### src/rtl/scsu_dram_arb_pkg.sv
// Shared definitions for the dmem arbiter slice.
//   SCSU_DRAM_DW / SCSU_DRAM_AW : default data / word-address widths of dmem
//   rd_owner_e                  : which requester owns the read data returning next cycle
//   STAT_W                      : width of the optional statistics counters
package scsu_dram_arb_pkg;

  localparam int unsigned SCSU_DRAM_DW = 16;
  localparam int unsigned SCSU_DRAM_AW = 11;
  localparam int unsigned STAT_W       = 16;

  typedef enum logic [1:0] {
    OWN_NONE = 2'd0,
    OWN_CORE = 2'd1,
    OWN_HOST = 2'd2
  } rd_owner_e;

endpackage

### src/rtl/scsu_dram_arb_stats.sv
// Statistics counters for scsu_dram_arb (present only when SCSU_DRAM_ARB_STATS_EN
// is defined; the file compiles to nothing otherwise so no stray top level appears).
//   clk, rst       : clock, asynchronous active-low reset
//   clr            : synchronous clear, wins over a coincident increment
//   host_inc       : count one host grant this cycle
//   stall_inc      : count one core stall this cycle
//   host_grants    : saturating count of host grants
//   core_stalls    : saturating count of core stalls
`ifdef SCSU_DRAM_ARB_STATS_EN
module scsu_dram_arb_stats
  import scsu_dram_arb_pkg::*;
(
  input  logic              clk,
  input  logic              rst,
  input  logic              clr,
  input  logic              host_inc,
  input  logic              stall_inc,
  output logic [STAT_W-1:0] host_grants,
  output logic [STAT_W-1:0] core_stalls
);

  always_ff @(posedge clk or negedge rst) begin
    if (!rst) begin
      host_grants <= '0;
      core_stalls <= '0;
    end else if (clr) begin
      host_grants <= '0;
      core_stalls <= '0;
    end else begin
      if (host_inc && (host_grants != '1))
        host_grants <= host_grants + 1'b1;
      if (stall_inc && (core_stalls != '1))
        core_stalls <= core_stalls + 1'b1;
    end
  end

endmodule
`endif

### src/rtl/scsu_dram_arb.sv
// Arbiter for the single-port dmem shared by the scs16 core and the host slave bus.
// The core has priority; a host request denied MAX_WAIT consecutive cycles is forced
// through, stalling the core for that one cycle.
//   clk, rst                          : clock, asynchronous active-low reset
//   core_cs/core_we/core_addr/core_wdata : core request (we==00 is a read)
//   core_rdata                        : dmem read data, valid cycle after a core read grant
//   core_stall                        : core request not served this cycle
//   host_req/host_we/host_addr/host_wdata: host request, held until host_ack
//   host_ack                          : host granted this cycle
//   host_rdata/host_rvalid            : host read data, cycle after a granted host read
//   dram_cs/dram_we/dram_addr/dram_wdata : to dmem; dram_rdata from dmem (1-cycle latency)
// Optional feature macro SCSU_DRAM_ARB_STATS_EN adds stat_clr (in), stat_host_grants and
// stat_core_stalls (out) backed by scsu_dram_arb_stats.
module scsu_dram_arb
  import scsu_dram_arb_pkg::*;
#(
  parameter int unsigned DW       = SCSU_DRAM_DW,
  parameter int unsigned AW       = SCSU_DRAM_AW,
  parameter int unsigned MAX_WAIT = 4
)(
  input  logic          clk,
  input  logic          rst,
  input  logic          core_cs,
  input  logic [1:0]    core_we,
  input  logic [AW-1:0] core_addr,
  input  logic [DW-1:0] core_wdata,
  output logic [DW-1:0] core_rdata,
  output logic          core_stall,
  input  logic          host_req,
  input  logic [1:0]    host_we,
  input  logic [AW-1:0] host_addr,
  input  logic [DW-1:0] host_wdata,
  output logic          host_ack,
  output logic [DW-1:0] host_rdata,
  output logic          host_rvalid,
  output logic          dram_cs,
  output logic [1:0]    dram_we,
  output logic [AW-1:0] dram_addr,
  output logic [DW-1:0] dram_wdata,
  input  logic [DW-1:0] dram_rdata
`ifdef SCSU_DRAM_ARB_STATS_EN
  ,
  input  logic              stat_clr,
  output logic [STAT_W-1:0] stat_host_grants,
  output logic [STAT_W-1:0] stat_core_stalls
`endif
);

  localparam logic [3:0] WAIT_MAX = 4'(MAX_WAIT);

  logic      [3:0] wait_cnt;
  rd_owner_e       rd_owner;
  rd_owner_e       rd_owner_nxt;
  logic            force_gnt;
  logic            host_gnt;
  logic            core_gnt;

  always_comb begin
    force_gnt  = host_req & (wait_cnt == WAIT_MAX);
    host_gnt   = host_req & (~core_cs | force_gnt);
    core_gnt   = core_cs & ~host_gnt;
    core_stall = core_cs & host_gnt;
    host_ack   = host_gnt;
  end

  always_comb begin
    dram_cs    = 1'b0;
    dram_we    = '0;
    dram_addr  = '0;
    dram_wdata = '0;
    if (host_gnt) begin
      dram_cs    = 1'b1;
      dram_we    = host_we;
      dram_addr  = host_addr;
      dram_wdata = host_wdata;
    end else if (core_gnt) begin
      dram_cs    = 1'b1;
      dram_we    = core_we;
      dram_addr  = core_addr;
      dram_wdata = core_wdata;
    end
  end

  // Counts consecutive denied host cycles; only a core-blocked pending request advances it.
  always_ff @(posedge clk or negedge rst) begin
    if (!rst) begin
      wait_cnt <= '0;
    end else if (!host_req || host_gnt) begin
      wait_cnt <= '0;
    end else if (core_cs && (wait_cnt < WAIT_MAX)) begin
      wait_cnt <= wait_cnt + 4'd1;
    end
  end

  always_comb begin
    rd_owner_nxt = OWN_NONE;
    if (host_gnt && (host_we == 2'b00))
      rd_owner_nxt = OWN_HOST;
    else if (core_gnt && (core_we == 2'b00))
      rd_owner_nxt = OWN_CORE;
  end

  always_ff @(posedge clk or negedge rst) begin
    if (!rst)
      rd_owner <= OWN_NONE;
    else
      rd_owner <= rd_owner_nxt;
  end

  always_comb begin
    host_rvalid = (rd_owner == OWN_HOST);
    host_rdata  = host_rvalid ? dram_rdata : '0;
    core_rdata  = dram_rdata;
  end

`ifdef SCSU_DRAM_ARB_STATS_EN
  scsu_dram_arb_stats u_stats (
    .clk         (clk),
    .rst         (rst),
    .clr         (stat_clr),
    .host_inc    (host_gnt),
    .stall_inc   (core_stall),
    .host_grants (stat_host_grants),
    .core_stalls (stat_core_stalls)
  );
`endif

endmodule

### config.mk
export PLATFORM = asap7
export DESIGN_NAME = scsu_dram_arb
export DESIGN_NICKNAME = d
export VERILOG_FILES = /design/src/rtl/scsu_dram_arb_pkg.sv /design/src/rtl/scsu_dram_arb_stats.sv /design/src/rtl/scsu_dram_arb.sv
export SDC_FILE = /design/constraint.sdc
export NUM_CORES = 1
export LEC_CHECK = 0
export BUFFER_PORTS_ARGS = -buffer_cell BUFx2_ASAP7_75t_R
export CAP_MARGIN = 20
export CORE_UTILIZATION = 30
export CORNER = BC
export CTS_CLUSTER_SIZE = 24
export DETAILED_ROUTE_END_ITERATION = 16
export MAX_ROUTING_LAYER = M5
export PLACE_DENSITY = 0.87
export SLEW_MARGIN = 20
export SYNTH_ARGS = -nofsm -noshare
export SYNTH_HDL_FRONTEND = slang
export SYNTH_SLANG_ARGS = --single-unit
### constraint.sdc
# times in ps, capacitances in fF
create_clock -name clk -period 500 [get_ports clk]
set_input_delay 100 -clock clk [delete_from_list [all_inputs] [get_ports clk]]
set_output_delay 100 -clock clk [all_outputs]
set_load 0.5 [all_outputs]
==> results.rst, run 1 <==
.. list-table::
   :header-rows: 1

   * - Metric
     - Value
   * - Horizontal extent of the die
     - 8.25 um
   * - Max Clock Skew
     - 1.24 ps
   * - Transition at the pin with the smallest max-transition slack
     - 129 ps
   * - Internal power
     - 44.8 uW
   * - Share of synthesized flip-flops with an asynchronous set or reset
     - 100%
   * - Design area
     - 21.5 sq um
   * - Data arrival time of the critical path
     - 254 ps
   * - Number of distinct library cells after synthesis
     - 22
   * - Wire length reported by the detailed router
     - 471 um
   * - #FFs+latches synth
     - 6
   * - GPL Wtd Cong
     - 0.624
   * - DIE AREA
     - 68.1 sq um
   * - Dominant cells by area after synthesis
     - AO32x1 21%, DFFASRHQNx1 19%, AND3x1 16%
   * - Number of remaining DRC errors
     - 0
   * - Initial DRC count
     - 35
   * - Detailed-route vias per instance
     - 6.01
   * - Count of input and output buffers
     - 142
   * - Worst voltage drop across the vdd grid
     - 0.000591 V
   * - Most numerous cell types in the synthesized netlist
     - 25 x BUFx2, 21 x AND3x1, 21 x AO32x1
   * - Switching power summed over all nets
     - 20.2 uW
   * - Slew Limit Headroom
     - 59.6%
   * - Setup repair after global routing missed its margin
     - false
   * - Detailed-router iteration count before antenna repair
     - 3
   * - Placeable core region
     - 36.9 sq um
   * - Hold Path Class
     - register to register
   * - Remaining Overflow, GRT
     - 0
   * - Cell area after synthesis
     - 11.7 sq um
   * - GRT Resource Usage Total
     - 10.5%
   * - Critical path startpoint category
     - primary input
   * - Boundary pin count
     - 143
   * - Final min period
     - 354 ps
   * - Placement Cell Area
     - 21.2 sq um
   * - Most used DFF post-synth
     - DFFASRHQNx1
   * - Critical path endpoint category
     - output pin
   * - # Post-CTS Setup Buffers
     - 0
   * - Outcome
     - finished, final reports clean
   * - Height of the chip
     - 8.25 um
   * - Root Driver
     - BUFx2
   * - Count of synthesis-stage warnings from yosys
     - 1
   * - Final setup violation count
     - 0
   * - Endpoints failing hold
     - 0
   * - Share of the synthesized area in the top cell type
     - 20.9%
   * - Final HPWL from detailed placement
     - 409 um
   * - Worst EP required
     - 400 ps
   * - Clock latency on the worst-skew pair
     - 26 ps
   * - Comb power frac
     - 59.5%
   * - Critical path peak fanout
     - 37
   * - Cells after synthesis
     - 107
   * - Wire length of the first global-routing pass
     - 703 um
   * - Standby leakage power
     - 0.0114 uW
   * - Cell row count
     - 22
   * - CTS Buffer Depth
     - 2
   * - Total clock buffers created by CTS
     - 3
   * - Classification of the worst setup path
     - primary input to output pin
   * - Sequential fraction of the synthesis area
     - 19.4%
   * - Number of clock sinks
     - 6
   * - Hold-fix buffer count after cts
     - 0
   * - Hold slack final
     - 53.5 ps
   * - Reg power frac
     - 18.9%
   * - Library cell with the largest summed area after synthesis
     - AO32x1
   * - Number of global-route vias before repair
     - 1626
   * - Count leader, synth
     - BUFx2
   * - Ratio of cells with drive above 1 in the final layout
     - 70.6%
   * - Inserted Diodes
     - 0
   * - Average routed wire per standard cell
     - 1.73 um
   * - Clock Power Share
     - 21.6%
   * - Final net count
     - 308
   * - Fill cells
     - 218
   * - Synth-to-layout area growth
     - 82.9%
   * - Maxcap violations
     - 0
   * - Fin crit share
     - 70.8%
   * - Final total negative setup slack
     - 0 ps
   * - Fmax
     - 2820 MHz
   * - Switching share of power
     - 31.1%
   * - Routed vias
     - 1635
   * - Post_cts resized
     - 0
   * - Largest net degree at the start of global routing
     - 38
   * - Final count of pins violating max slew
     - 0
   * - Remaining number of nets flagged by the antenna check after routing
     - 0
   * - Effective utilization at floorplan
     - 31.8%
   * - Power per unit of standard cell area
     - 3030 nW/um^2
   * - CTS HTree Levels
     - 1
   * - Clock transition at the registers of the reported paths
     - 9 ps
   * - TritonCTS clock tree
     - built
   * - Mapped Avg Cell Area
     - 0.110 sq um
-- path summary, 6_finish.rpt --
kind / cells after the start / end / slack (ps) / start
max in group asynchronous: 1 / rd_owner[1]$_DFF_PN0_ / 420 / rst
min: 2 / wait_cnt[2]$_DFFE_PN0P_ / 54 / wait_cnt[1]$_DFFE_PN0P_
max: 5 / dram_wdata[11] / 146 / core_cs
min reg2reg: 2 / wait_cnt[2]$_DFFE_PN0P_ / 54 / wait_cnt[1]$_DFFE_PN0P_
max reg2reg: 3 / rd_owner[0]$_DFF_PN0_ / 324 / wait_cnt[0]$_DFFE_PN0P_
min in group asynchronous: 1 / wait_cnt[3]$_DFFE_PN0P_ / 69 / rst
-- worst max-delay path: stages --
cell and delay, ps:
BUFx2 41, INVx1 11, OA21x2 39, AO32x2 39
BUFx2 14
-- cell type report --
class | instances | area (sq um) | area share [%]
tie | 6 | 0.262 | 1.22
clock buffer | 3 | 0.219 | 1.02
tap | 44 | 1.28 | 5.98
sequential | 6 | 2.27 | 10.6
multi-input combinational | 64 | 6.75 | 31.5
timing repair buffer | 142 | 10.4 | 48.2
inverter | 7 | 0.321 | 1.49
-- placed cells by master, fill, tap and decap left out, drive strengths merged --
cell and count:
TIEHI 6, XOR2 1, AO32 29, NOR2 1, DFFASRHQN 6, AND3 22
OA21 2, AO21 2, OR3 1, INV 7, OR2 1, NAND2 1
OAI21 1, AND2 1, BUF 145, AND4 2
-- per-stage QoR --
stage | cells | util, % | worst slack (ps) | power, uW
after floorplan | 112 | - | 212 | 29.5
after global placement | 269 | 57.6 | 152 | 51.0
after global routing | 272 | 58.2 | 141 | 67.8
after detailed placement | 269 | 57.6 | 151 | 51.2
final | 272 | 58.2 | 146 | 65.0
after CTS | 272 | 58.2 | 151 | 65.4
-- sequential cells by signal, summed over array words and instances (netlist names) --
register / count
wait_cnt: 4
rd_owner: 2
-- cell families after synthesis --
group	count (synthesis)	share of synthesized area (%)
flip-flops	6	19.4
other	1	0.373
XOR/XNOR	1	1.37
AO/OA/AOI/OAI	34	34.0
buffers and inverters	36	22.7
AND/OR/NAND/NOR	29	22.1
-- layer usage --
layer | wire [um] | vias up | track usage [%]
M1 | - | 639 | -
M2 | 181 | 785 | 18.0
M3 | 159 | 175 | 12.3
M4 | 88 | 36 | 5.04
M5 | 43 | 0 | 4.77
M6 | 0 | 0 | -
M7 | 0 | - | -
-- power by group through the flow --
stage               Clock, uW  Combinational [uW]  Sequential [uW]
floorplan                   0                17.3             12.1
global placement            0                38.5             12.5
detailed placement          0                38.7             12.5
CTS                      14.2                38.8             12.3
global route             15.1                40.4             12.3
finish                   14.0                38.7             12.3
(Power assumes the default switching activity.)
==> run 2, diff against run 1 <==
--- a/config.mk
+++ b/config.mk
@@ -5,6 +5,7 @@
 export SDC_FILE = /design/constraint.sdc
 export NUM_CORES = 1
 export LEC_CHECK = 0
+export ABC_AREA = 1
 export BUFFER_PORTS_ARGS = -buffer_cell BUFx2_ASAP7_75t_R
 export CAP_MARGIN = 20
 export CORE_UTILIZATION = 30
@@ -12,7 +13,7 @@
 export CTS_CLUSTER_SIZE = 24
 export DETAILED_ROUTE_END_ITERATION = 16
 export MAX_ROUTING_LAYER = M5
-export PLACE_DENSITY = 0.87
+export PLACE_DENSITY = 0.73
 export SLEW_MARGIN = 20
 export SYNTH_ARGS = -nofsm -noshare
 export SYNTH_HDL_FRONTEND = slang
==> constraint.sdc (replaced) <==
# times in ps, capacitances in fF
create_clock -name clk -period 346 [get_ports clk]
set_input_delay 69.2 -clock clk [delete_from_list [all_inputs] [get_ports clk]]
set_output_delay 69.2 -clock clk [all_outputs]
set_load 0.5 [all_outputs]
==> run 2 against run 1 <==
Final area is 49% higher. Hold slack worse by 15 ps. Sequential power grew 50%. Die area grew 59%. Critical path depth rose by 1. Critical endpoint is now dram_wdata[12].
==> results.rst, run 2 <==
.. list-table::
   :header-rows: 1

   * - Metric
     - Value
   * - Capturing element of the worst setup path
     - dram_wdata[12]
   * - Most common cell after layout, fill and taps aside
     - BUFx2
   * - Share of synthesized flip-flops with an asynchronous set or reset
     - 100%
   * - Cell row count
     - 30
   * - Data arrival time of the critical path
     - 227 ps
   * - Critical path startpoint category
     - primary input
   * - Wire length of the first global-routing pass
     - 954 um
   * - Outcome
     - finished, final reports clean
   * - Switching share of power
     - 43.3%
   * - Detailed-route vias per instance
     - 5.66
   * - Effective utilization at floorplan
     - 31.3%
   * - Adder-Cell Fraction of Synth Area
     - 0%
   * - Most numerous cell types in the synthesized netlist
     - 30 x OAI21x1, 29 x NAND3x1, 28 x NAND2x2
   * - Clock transition at the registers of the reported paths
     - 9 ps
   * - Maxcap violations
     - 0
   * - Library cell with the largest summed area after synthesis
     - NAND3x1
   * - CTS Buffer Depth
     - 2
   * - Clock Power Share
     - 14.7%
   * - Switching power summed over all nets
     - 58.8 uW
   * - Worst flop-to-flop path startpoint
     - wait_cnt[3]$_DFFE_PN0P_
   * - Top routing layer used
     - M5
   * - Largest net degree at the start of global routing
     - 30
   * - Hold-fix buffer count after cts
     - 0
   * - Boundary pin count
     - 143
   * - GPL Wtd Cong
     - 0.605
   * - Inserted Diodes
     - 0
   * - Comb power frac
     - 71.6%
   * - Simple logic cell fraction of the synthesized area
     - 56.5%
   * - Crit. Startpoint
     - host_req
   * - GRT Resource Usage Total
     - 8.71%
   * - Count of synthesis-stage warnings from yosys
     - 1
   * - Average routed wire per standard cell
     - 1.68 um
   * - Sequential fraction of the synthesis area
     - 10.7%
   * - Fill cells
     - 383
   * - Mapped Avg Cell Area
     - 0.123 sq um
   * - Leading cell types in the layout, fill and taps excluded
     - 145 x BUFx2, 30 x OAI21x1, 29 x NAND3x1
   * - Number of distinct library cells after synthesis
     - 21
   * - Worst voltage drop across the vdd grid
     - 0.000688 V
   * - Critical path peak fanout
     - 22
   * - Transition at the pin with the smallest max-transition slack
     - 91.5 ps
   * - Fin crit share
     - 85.6%
   * - Final count of pins violating max slew
     - 0
   * - Cells after synthesis
     - 172
   * - Total clock buffers created by CTS
     - 3
   * - Reg-to-Reg End
     - wait_cnt[1]$_DFFE_PN0P_
   * - Total power after layout
     - 136 uW
   * - Routed vias
     - 2021
   * - Standby leakage power
     - 0.0191 uW
   * - Dominant cells by area after synthesis
     - NAND3x1 22%, NAND2x2 19%, OAI21x1 17%
   * - Reg-to-reg setup timing slack
     - 164 ps
   * - Post_cts resized
     - 0
   * - Ratio of cells with drive above 1 in the final layout
     - 63.0%
   * - Remaining number of nets flagged by the antenna check after routing
     - 0
   * - Number of remaining DRC errors
     - 0
   * - Worst EP required
     - 277 ps
   * - Initial DRC count
     - 31
   * - Placeable core region
     - 67.8 sq um
   * - Count leader, synth
     - OAI21x1
   * - Critical path endpoint category
     - output pin
   * - Setup repair after global routing missed its margin
     - false
   * - Reg power frac
     - 13.6%
   * - Count of input and output buffers
     - 142
   * - Length of routed M3 wiring
     - 252 um
   * - Root Driver
     - BUFx2
   * - Hold Path Class
     - primary input to async pin
   * - Number of clock sinks
     - 6
   * - Slew Limit Headroom
     - 71.4%
   * - Synthesized-area fraction occupied by xor and xnor cells
     - 1.51%
   * - Horizontal extent of the die
     - 10.4 um
   * - Cell area after synthesis
     - 21.2 sq um
   * - Wire length reported by the detailed router
     - 601 um
   * - Number of flip-flops under the largest register name
     - 4
   * - Max Clock Skew
     - 0.921 ps
   * - Classification of the worst setup path
     - primary input to output pin
   * - Final HPWL from detailed placement
     - 530 um
   * - Final setup violation count
     - 0
   * - Compound-gate portion of the synthesized area
     - 18.0%
   * - TritonCTS clock tree
     - built
   * - Number of global-route vias before repair
     - 2067
   * - Power per unit of standard cell area
     - 4250 nW/um^2
   * - # Post-CTS Setup Buffers
     - 0
   * - Dominant combinational cell family by area after synthesis
     - simple AND/OR/NAND/NOR gates
   * - Share of the synthesized area in the top cell type
     - 21.9%
   * - M2 wire length
     - 209 um
   * - Internal power
     - 77.1 uW
   * - Largest Register
     - wait_cnt
   * - Routed wl M4
     - 68 um
   * - Detailed-router iteration count before antenna repair
     - 4
   * - Fmax
     - 3370 MHz
   * - Final min period
     - 296 ps
   * - Remaining Overflow, GRT
     - 0
   * - Final total negative setup slack
     - 0 ps
   * - Synth-to-layout area growth
     - 50.8%
   * - Register-to-Register Path Depth
     - 6
   * - Final net count
     - 377
   * - Top flop regs
     - wait_cnt: 4 flops, rd_owner: 2 flops
   * - Endpoints failing hold
     - 0
   * - #FFs+latches synth
     - 6
   * - Clock latency on the worst-skew pair
     - 26 ps
   * - CTS HTree Levels
     - 1
   * - Most used DFF post-synth
     - DFFASRHQNx1
   * - DIE AREA
     - 108 sq um
   * - Height of the chip
     - 10.4 um
[run 2: layer usage]
metal | up-vias | GRT usage, %
M7 | - | -
M6 | 0 | -
M5 | 0 | 5.23
M4 | 81 | 2.40
M3 | 166 | 11.5
M2 | 971 | 14.2
M1 | 803 | -
[run 2: layout make-up]
| class | count | area, sq um | share of cell area, % |
|---|---|---|---|
| repair buffers | 148 | 11.1 | 34.8 |
| tie cells | 6 | 0.262 | 0.821 |
| multi-input cells | 129 | 16.1 | 50.4 |
| clock buffers | 3 | 0.219 | 0.684 |
| inverters | 5 | 0.233 | 0.730 |
| flip-flops and latches | 6 | 2.27 | 7.12 |
| well taps | 60 | 1.75 | 5.47 |
[run 2: how the worst min path moves through the flow]
stage / startpoint / end / slack (ps) / cells past startpoint
2_1_floorplan: wait_cnt[3]$_DFFE_PN0P_ / wait_cnt[3]$_DFFE_PN0P_ / 48 / 1
3_3_place_gp: wait_cnt[3]$_DFFE_PN0P_ / wait_cnt[3]$_DFFE_PN0P_ / 52 / 1
3_5_place_dp: wait_cnt[3]$_DFFE_PN0P_ / wait_cnt[3]$_DFFE_PN0P_ / 52 / 1
4_1_cts: rst / wait_cnt[0]$_DFFE_PN0P_ / 39 / 1
5_1_grt: rst / wait_cnt[2]$_DFFE_PN0P_ / 38 / 1
6_report: rst / rd_owner[0]$_DFF_PN0_ / 39 / 1
[run 2: worst max-delay path, cell delays in order]
cell	delay, ps
BUFx2	36
NOR2x1	22
BUFx3	36
OAI21x1	25
NAND2x2	7
BUFx2	14
[run 2: per-stage QoR]
step	util [%]	hold WS, ps	instance area, sq um	worst slack (ps)	instances
2_1_floorplan	-	47.7	21.4	122	177
3_3_place_gp	46.8	52.2	31.7	58.3	354
3_5_place_dp	46.8	52.2	31.7	56.4	354
4_1_cts	47.1	38.9	32.0	55.5	357
5_1_grt	47.1	38.4	32.0	46.1	357
6_report	47.1	39.0	32.0	49.7	357
[run 2: cell families (layout without fill, tap and decap cells)]
kind of cell,count (synthesis),after routing
and+or+nand+nor,94,94
buffers and inverters,36,156
AOI/OAI and AO/OA,33,33
DFF,6,6
xor gates and xnor gates,2,2
other,1,6
[run 2: power by group through the flow]
stage	registers (uW)	logic [uW]	clock network [uW]
2_1_floorplan	18.1	57.2	0
3_3_place_gp	18.8	97.5	0
3_5_place_dp	18.8	98.4	0
4_1_cts	18.5	98.6	20.1
5_1_grt	18.6	102	21.1
6_report	18.5	97.4	20.0
==> run 3, diff against run 2 <==
--- a/config.mk
+++ b/config.mk
@@ -8,12 +8,14 @@
 export ABC_AREA = 1
 export BUFFER_PORTS_ARGS = -buffer_cell BUFx2_ASAP7_75t_R
 export CAP_MARGIN = 20
-export CORE_UTILIZATION = 30
+export CELL_PAD_IN_SITES_DETAIL_PLACEMENT = 1
+export CELL_PAD_IN_SITES_GLOBAL_PLACEMENT = 1
+export CORE_UTILIZATION = 28
 export CORNER = BC
 export CTS_CLUSTER_SIZE = 24
 export DETAILED_ROUTE_END_ITERATION = 16
 export MAX_ROUTING_LAYER = M5
-export PLACE_DENSITY = 0.73
+export PLACE_DENSITY = 0.9
 export SLEW_MARGIN = 20
 export SYNTH_ARGS = -nofsm -noshare
 export SYNTH_HDL_FRONTEND = slang
==> run 3 against run 2 <==
Via count increased by 1.5%. Maximum frequency increased by 7.5%. Non-clock buffer count increased by 1. First-iteration DRC count decreased by 32%. Register-to-register slack improved by 19 ps. Hold slack got worse by 1.7 ps. Sequential power about the same. Power increased by 0.90%. Global-route usage increased by 0.95 points. Critical path depth increased by 1.
==> results.rst, run 3 (synthesis gave the netlist of run 2 again) <==
.. list-table::
   :header-rows: 1

   * - Metric
     - Value
   * - Outcome
     - finished, final reports clean
   * - M3 track demand over resource
     - 13.8%
   * - Final core occ
     - 44.1%
   * - Wire length of the first global-routing pass
     - 1080 um
   * - Post-placement worst setup slack
     - 72.8 ps
   * - Number of flip-flops under the largest register name
     - 4
   * - TritonCTS clock tree
     - built
   * - Root Driver
     - BUFx2
   * - Final setup violation count
     - 0
   * - CTS HTree Levels
     - 1
   * - Ratio of cells with drive above 1 in the final layout
     - 63.1%
   * - Initial DRC count
     - 21
   * - GPL Wtd Cong
     - 0.610
   * - Wire length reported by the detailed router
     - 699 um
   * - Maxcap violations
     - 0
   * - Horizontal extent of the die
     - 10.7 um
   * - Detailed-route vias per instance
     - 5.70
   * - Total clock buffers created by CTS
     - 3
   * - Worst EP required
     - 277 ps
   * - DIE AREA
     - 115 sq um
   * - Final count of pins violating max slew
     - 0
   * - Height of the chip
     - 10.7 um
   * - Post_cts resized
     - 0
   * - Remaining number of nets flagged by the antenna check after routing
     - 0
   * - Number of remaining DRC errors
     - 0
   * - # Post-CTS Setup Buffers
     - 0
   * - Routed vias
     - 2051
   * - Placement Cell Area
     - 31.7 sq um
   * - Count of input and output buffers
     - 142
   * - Inserted Diodes
     - 0
   * - Synth-to-layout area growth
     - 50.3%
   * - Final HPWL from detailed placement
     - 620 um
   * - Data arrival time of the critical path
     - 206 ps
   * - Number of global-route vias before repair
     - 2186
   * - Final WS setup
     - 70.4 ps
   * - CTS Buffer Depth
     - 2
   * - Effective utilization at floorplan
     - 29.3%
   * - Clock latency on the worst-skew pair
     - 27 ps
   * - Standby leakage power
     - 0.0189 uW
   * - Top flop regs
     - wait_cnt: 4 flops, rd_owner: 2 flops
   * - Final net count
     - 378
   * - Hold-fix buffer count after cts
     - 0
   * - Max Clock Skew
     - 1.41 ps
   * - Transition at the pin with the smallest max-transition slack
     - 119 ps
   * - M2 layer usage reported by global route
     - 13.9%
   * - Clock transition at the registers of the reported paths
     - 9 ps
   * - Largest net degree at the start of global routing
     - 35
   * - Detailed-router iteration count before antenna repair
     - 2
   * - Placeable core region
     - 72.3 sq um
   * - Number of clock sinks
     - 6
   * - Length of routed M3 wiring
     - 286 um
   * - Register-to-Register Path Depth
     - 6
   * - Power per unit of standard cell area
     - 4300 nW/um^2
   * - GRT Resource Usage Total
     - 9.66%
   * - Slew Limit Headroom
     - 63.0%
   * - Largest Register
     - wait_cnt
   * - Final min period
     - 276 ps
   * - Design area
     - 31.9 sq um
   * - Boundary pin count
     - 143
   * - Highest-utilization routing layer at the global route stage
     - M2
   * - Leading cell types in the layout, fill and taps excluded
     - 145 x BUFx2, 30 x OAI21x1, 29 x NAND3x1
   * - Most common cell after layout, fill and taps aside
     - BUFx2
   * - Setup repair after global routing missed its margin
     - false
   * - Grt M4 use
     - 4.90%
   * - Critical path peak fanout
     - 14
   * - Fmax
     - 3630 MHz
   * - M2 wire length
     - 229 um
   * - Classification of the worst setup path
     - primary input to output pin
   * - Worst voltage drop across the vdd grid
     - 0.000762 V
   * - Remaining Overflow, GRT
     - 0
   * - Fin crit share
     - 79.6%
   * - Cell row count
     - 31
   * - Endpoints failing hold
     - 0
   * - Routed wl M4
     - 131 um
   * - Hold Path Class
     - primary input to async pin
   * - Final total negative setup slack
     - 0 ps
   * - Average routed wire per standard cell
     - 1.94 um
   * - Critical path startpoint category
     - primary input
   * - Critical path endpoint category
     - output pin
## run 3: per-stage QoR
step | cells | hold WS [ps] | power (uW)
after CTS | 360 | 37.1 | 139
after global placement | 357 | 50.0 | 116
after detailed placement | 357 | 52.0 | 118
after global routing | 360 | 36.8 | 143
final | 360 | 37.3 | 137
after floorplan | 177 | 47.7 | 75.2
## run 3: critical path, cell delays in order
cell	delay, ps
BUFx2	14
INVx1	15
NOR2x1	25
BUFx3	34
OAI21x1	22
NAND2x2	7
BUFx2	15
## run 3: metal layers
layer | part of all wire [%] | vias up
M6 | 0 | 0
M2 | 33 | 1026
M1 | - | 805
M7 | 0 | -
M5 | 7.3 | 0
M3 | 41 | 174
M4 | 19 | 46
## run 3: worst paths after layout
check	slack, ps	to	from
worst min register to register	53	wait_cnt[3]$_DFFE_PN0P_	wait_cnt[3]$_DFFE_PN0P_
min in group clk	53	wait_cnt[3]$_DFFE_PN0P_	wait_cnt[3]$_DFFE_PN0P_
worst min-delay path	37	wait_cnt[1]$_DFFE_PN0P_	rst
max in group asynchronous	297	wait_cnt[3]$_DFFE_PN0P_	rst
worst max-delay path	70	dram_wdata[13]	core_cs
worst max register to register	184	wait_cnt[1]$_DFFE_PN0P_	wait_cnt[3]$_DFFE_PN0P_
## run 3: final cells by class
class                      instances  area [sq um]
timing repair buffer             149          11.0
tie                                6         0.262
tap                               62          1.81
multi-input combinational        129          16.1
inverter                           5         0.233
sequential                         6          2.27
fill                             543          40.4
clock buffer                       3         0.219
## run 3: report_power, final
part	switching, uW	internal, uW
combinational	49.7	48.4
clock	9.10	11.5
sequential	1.85	16.6
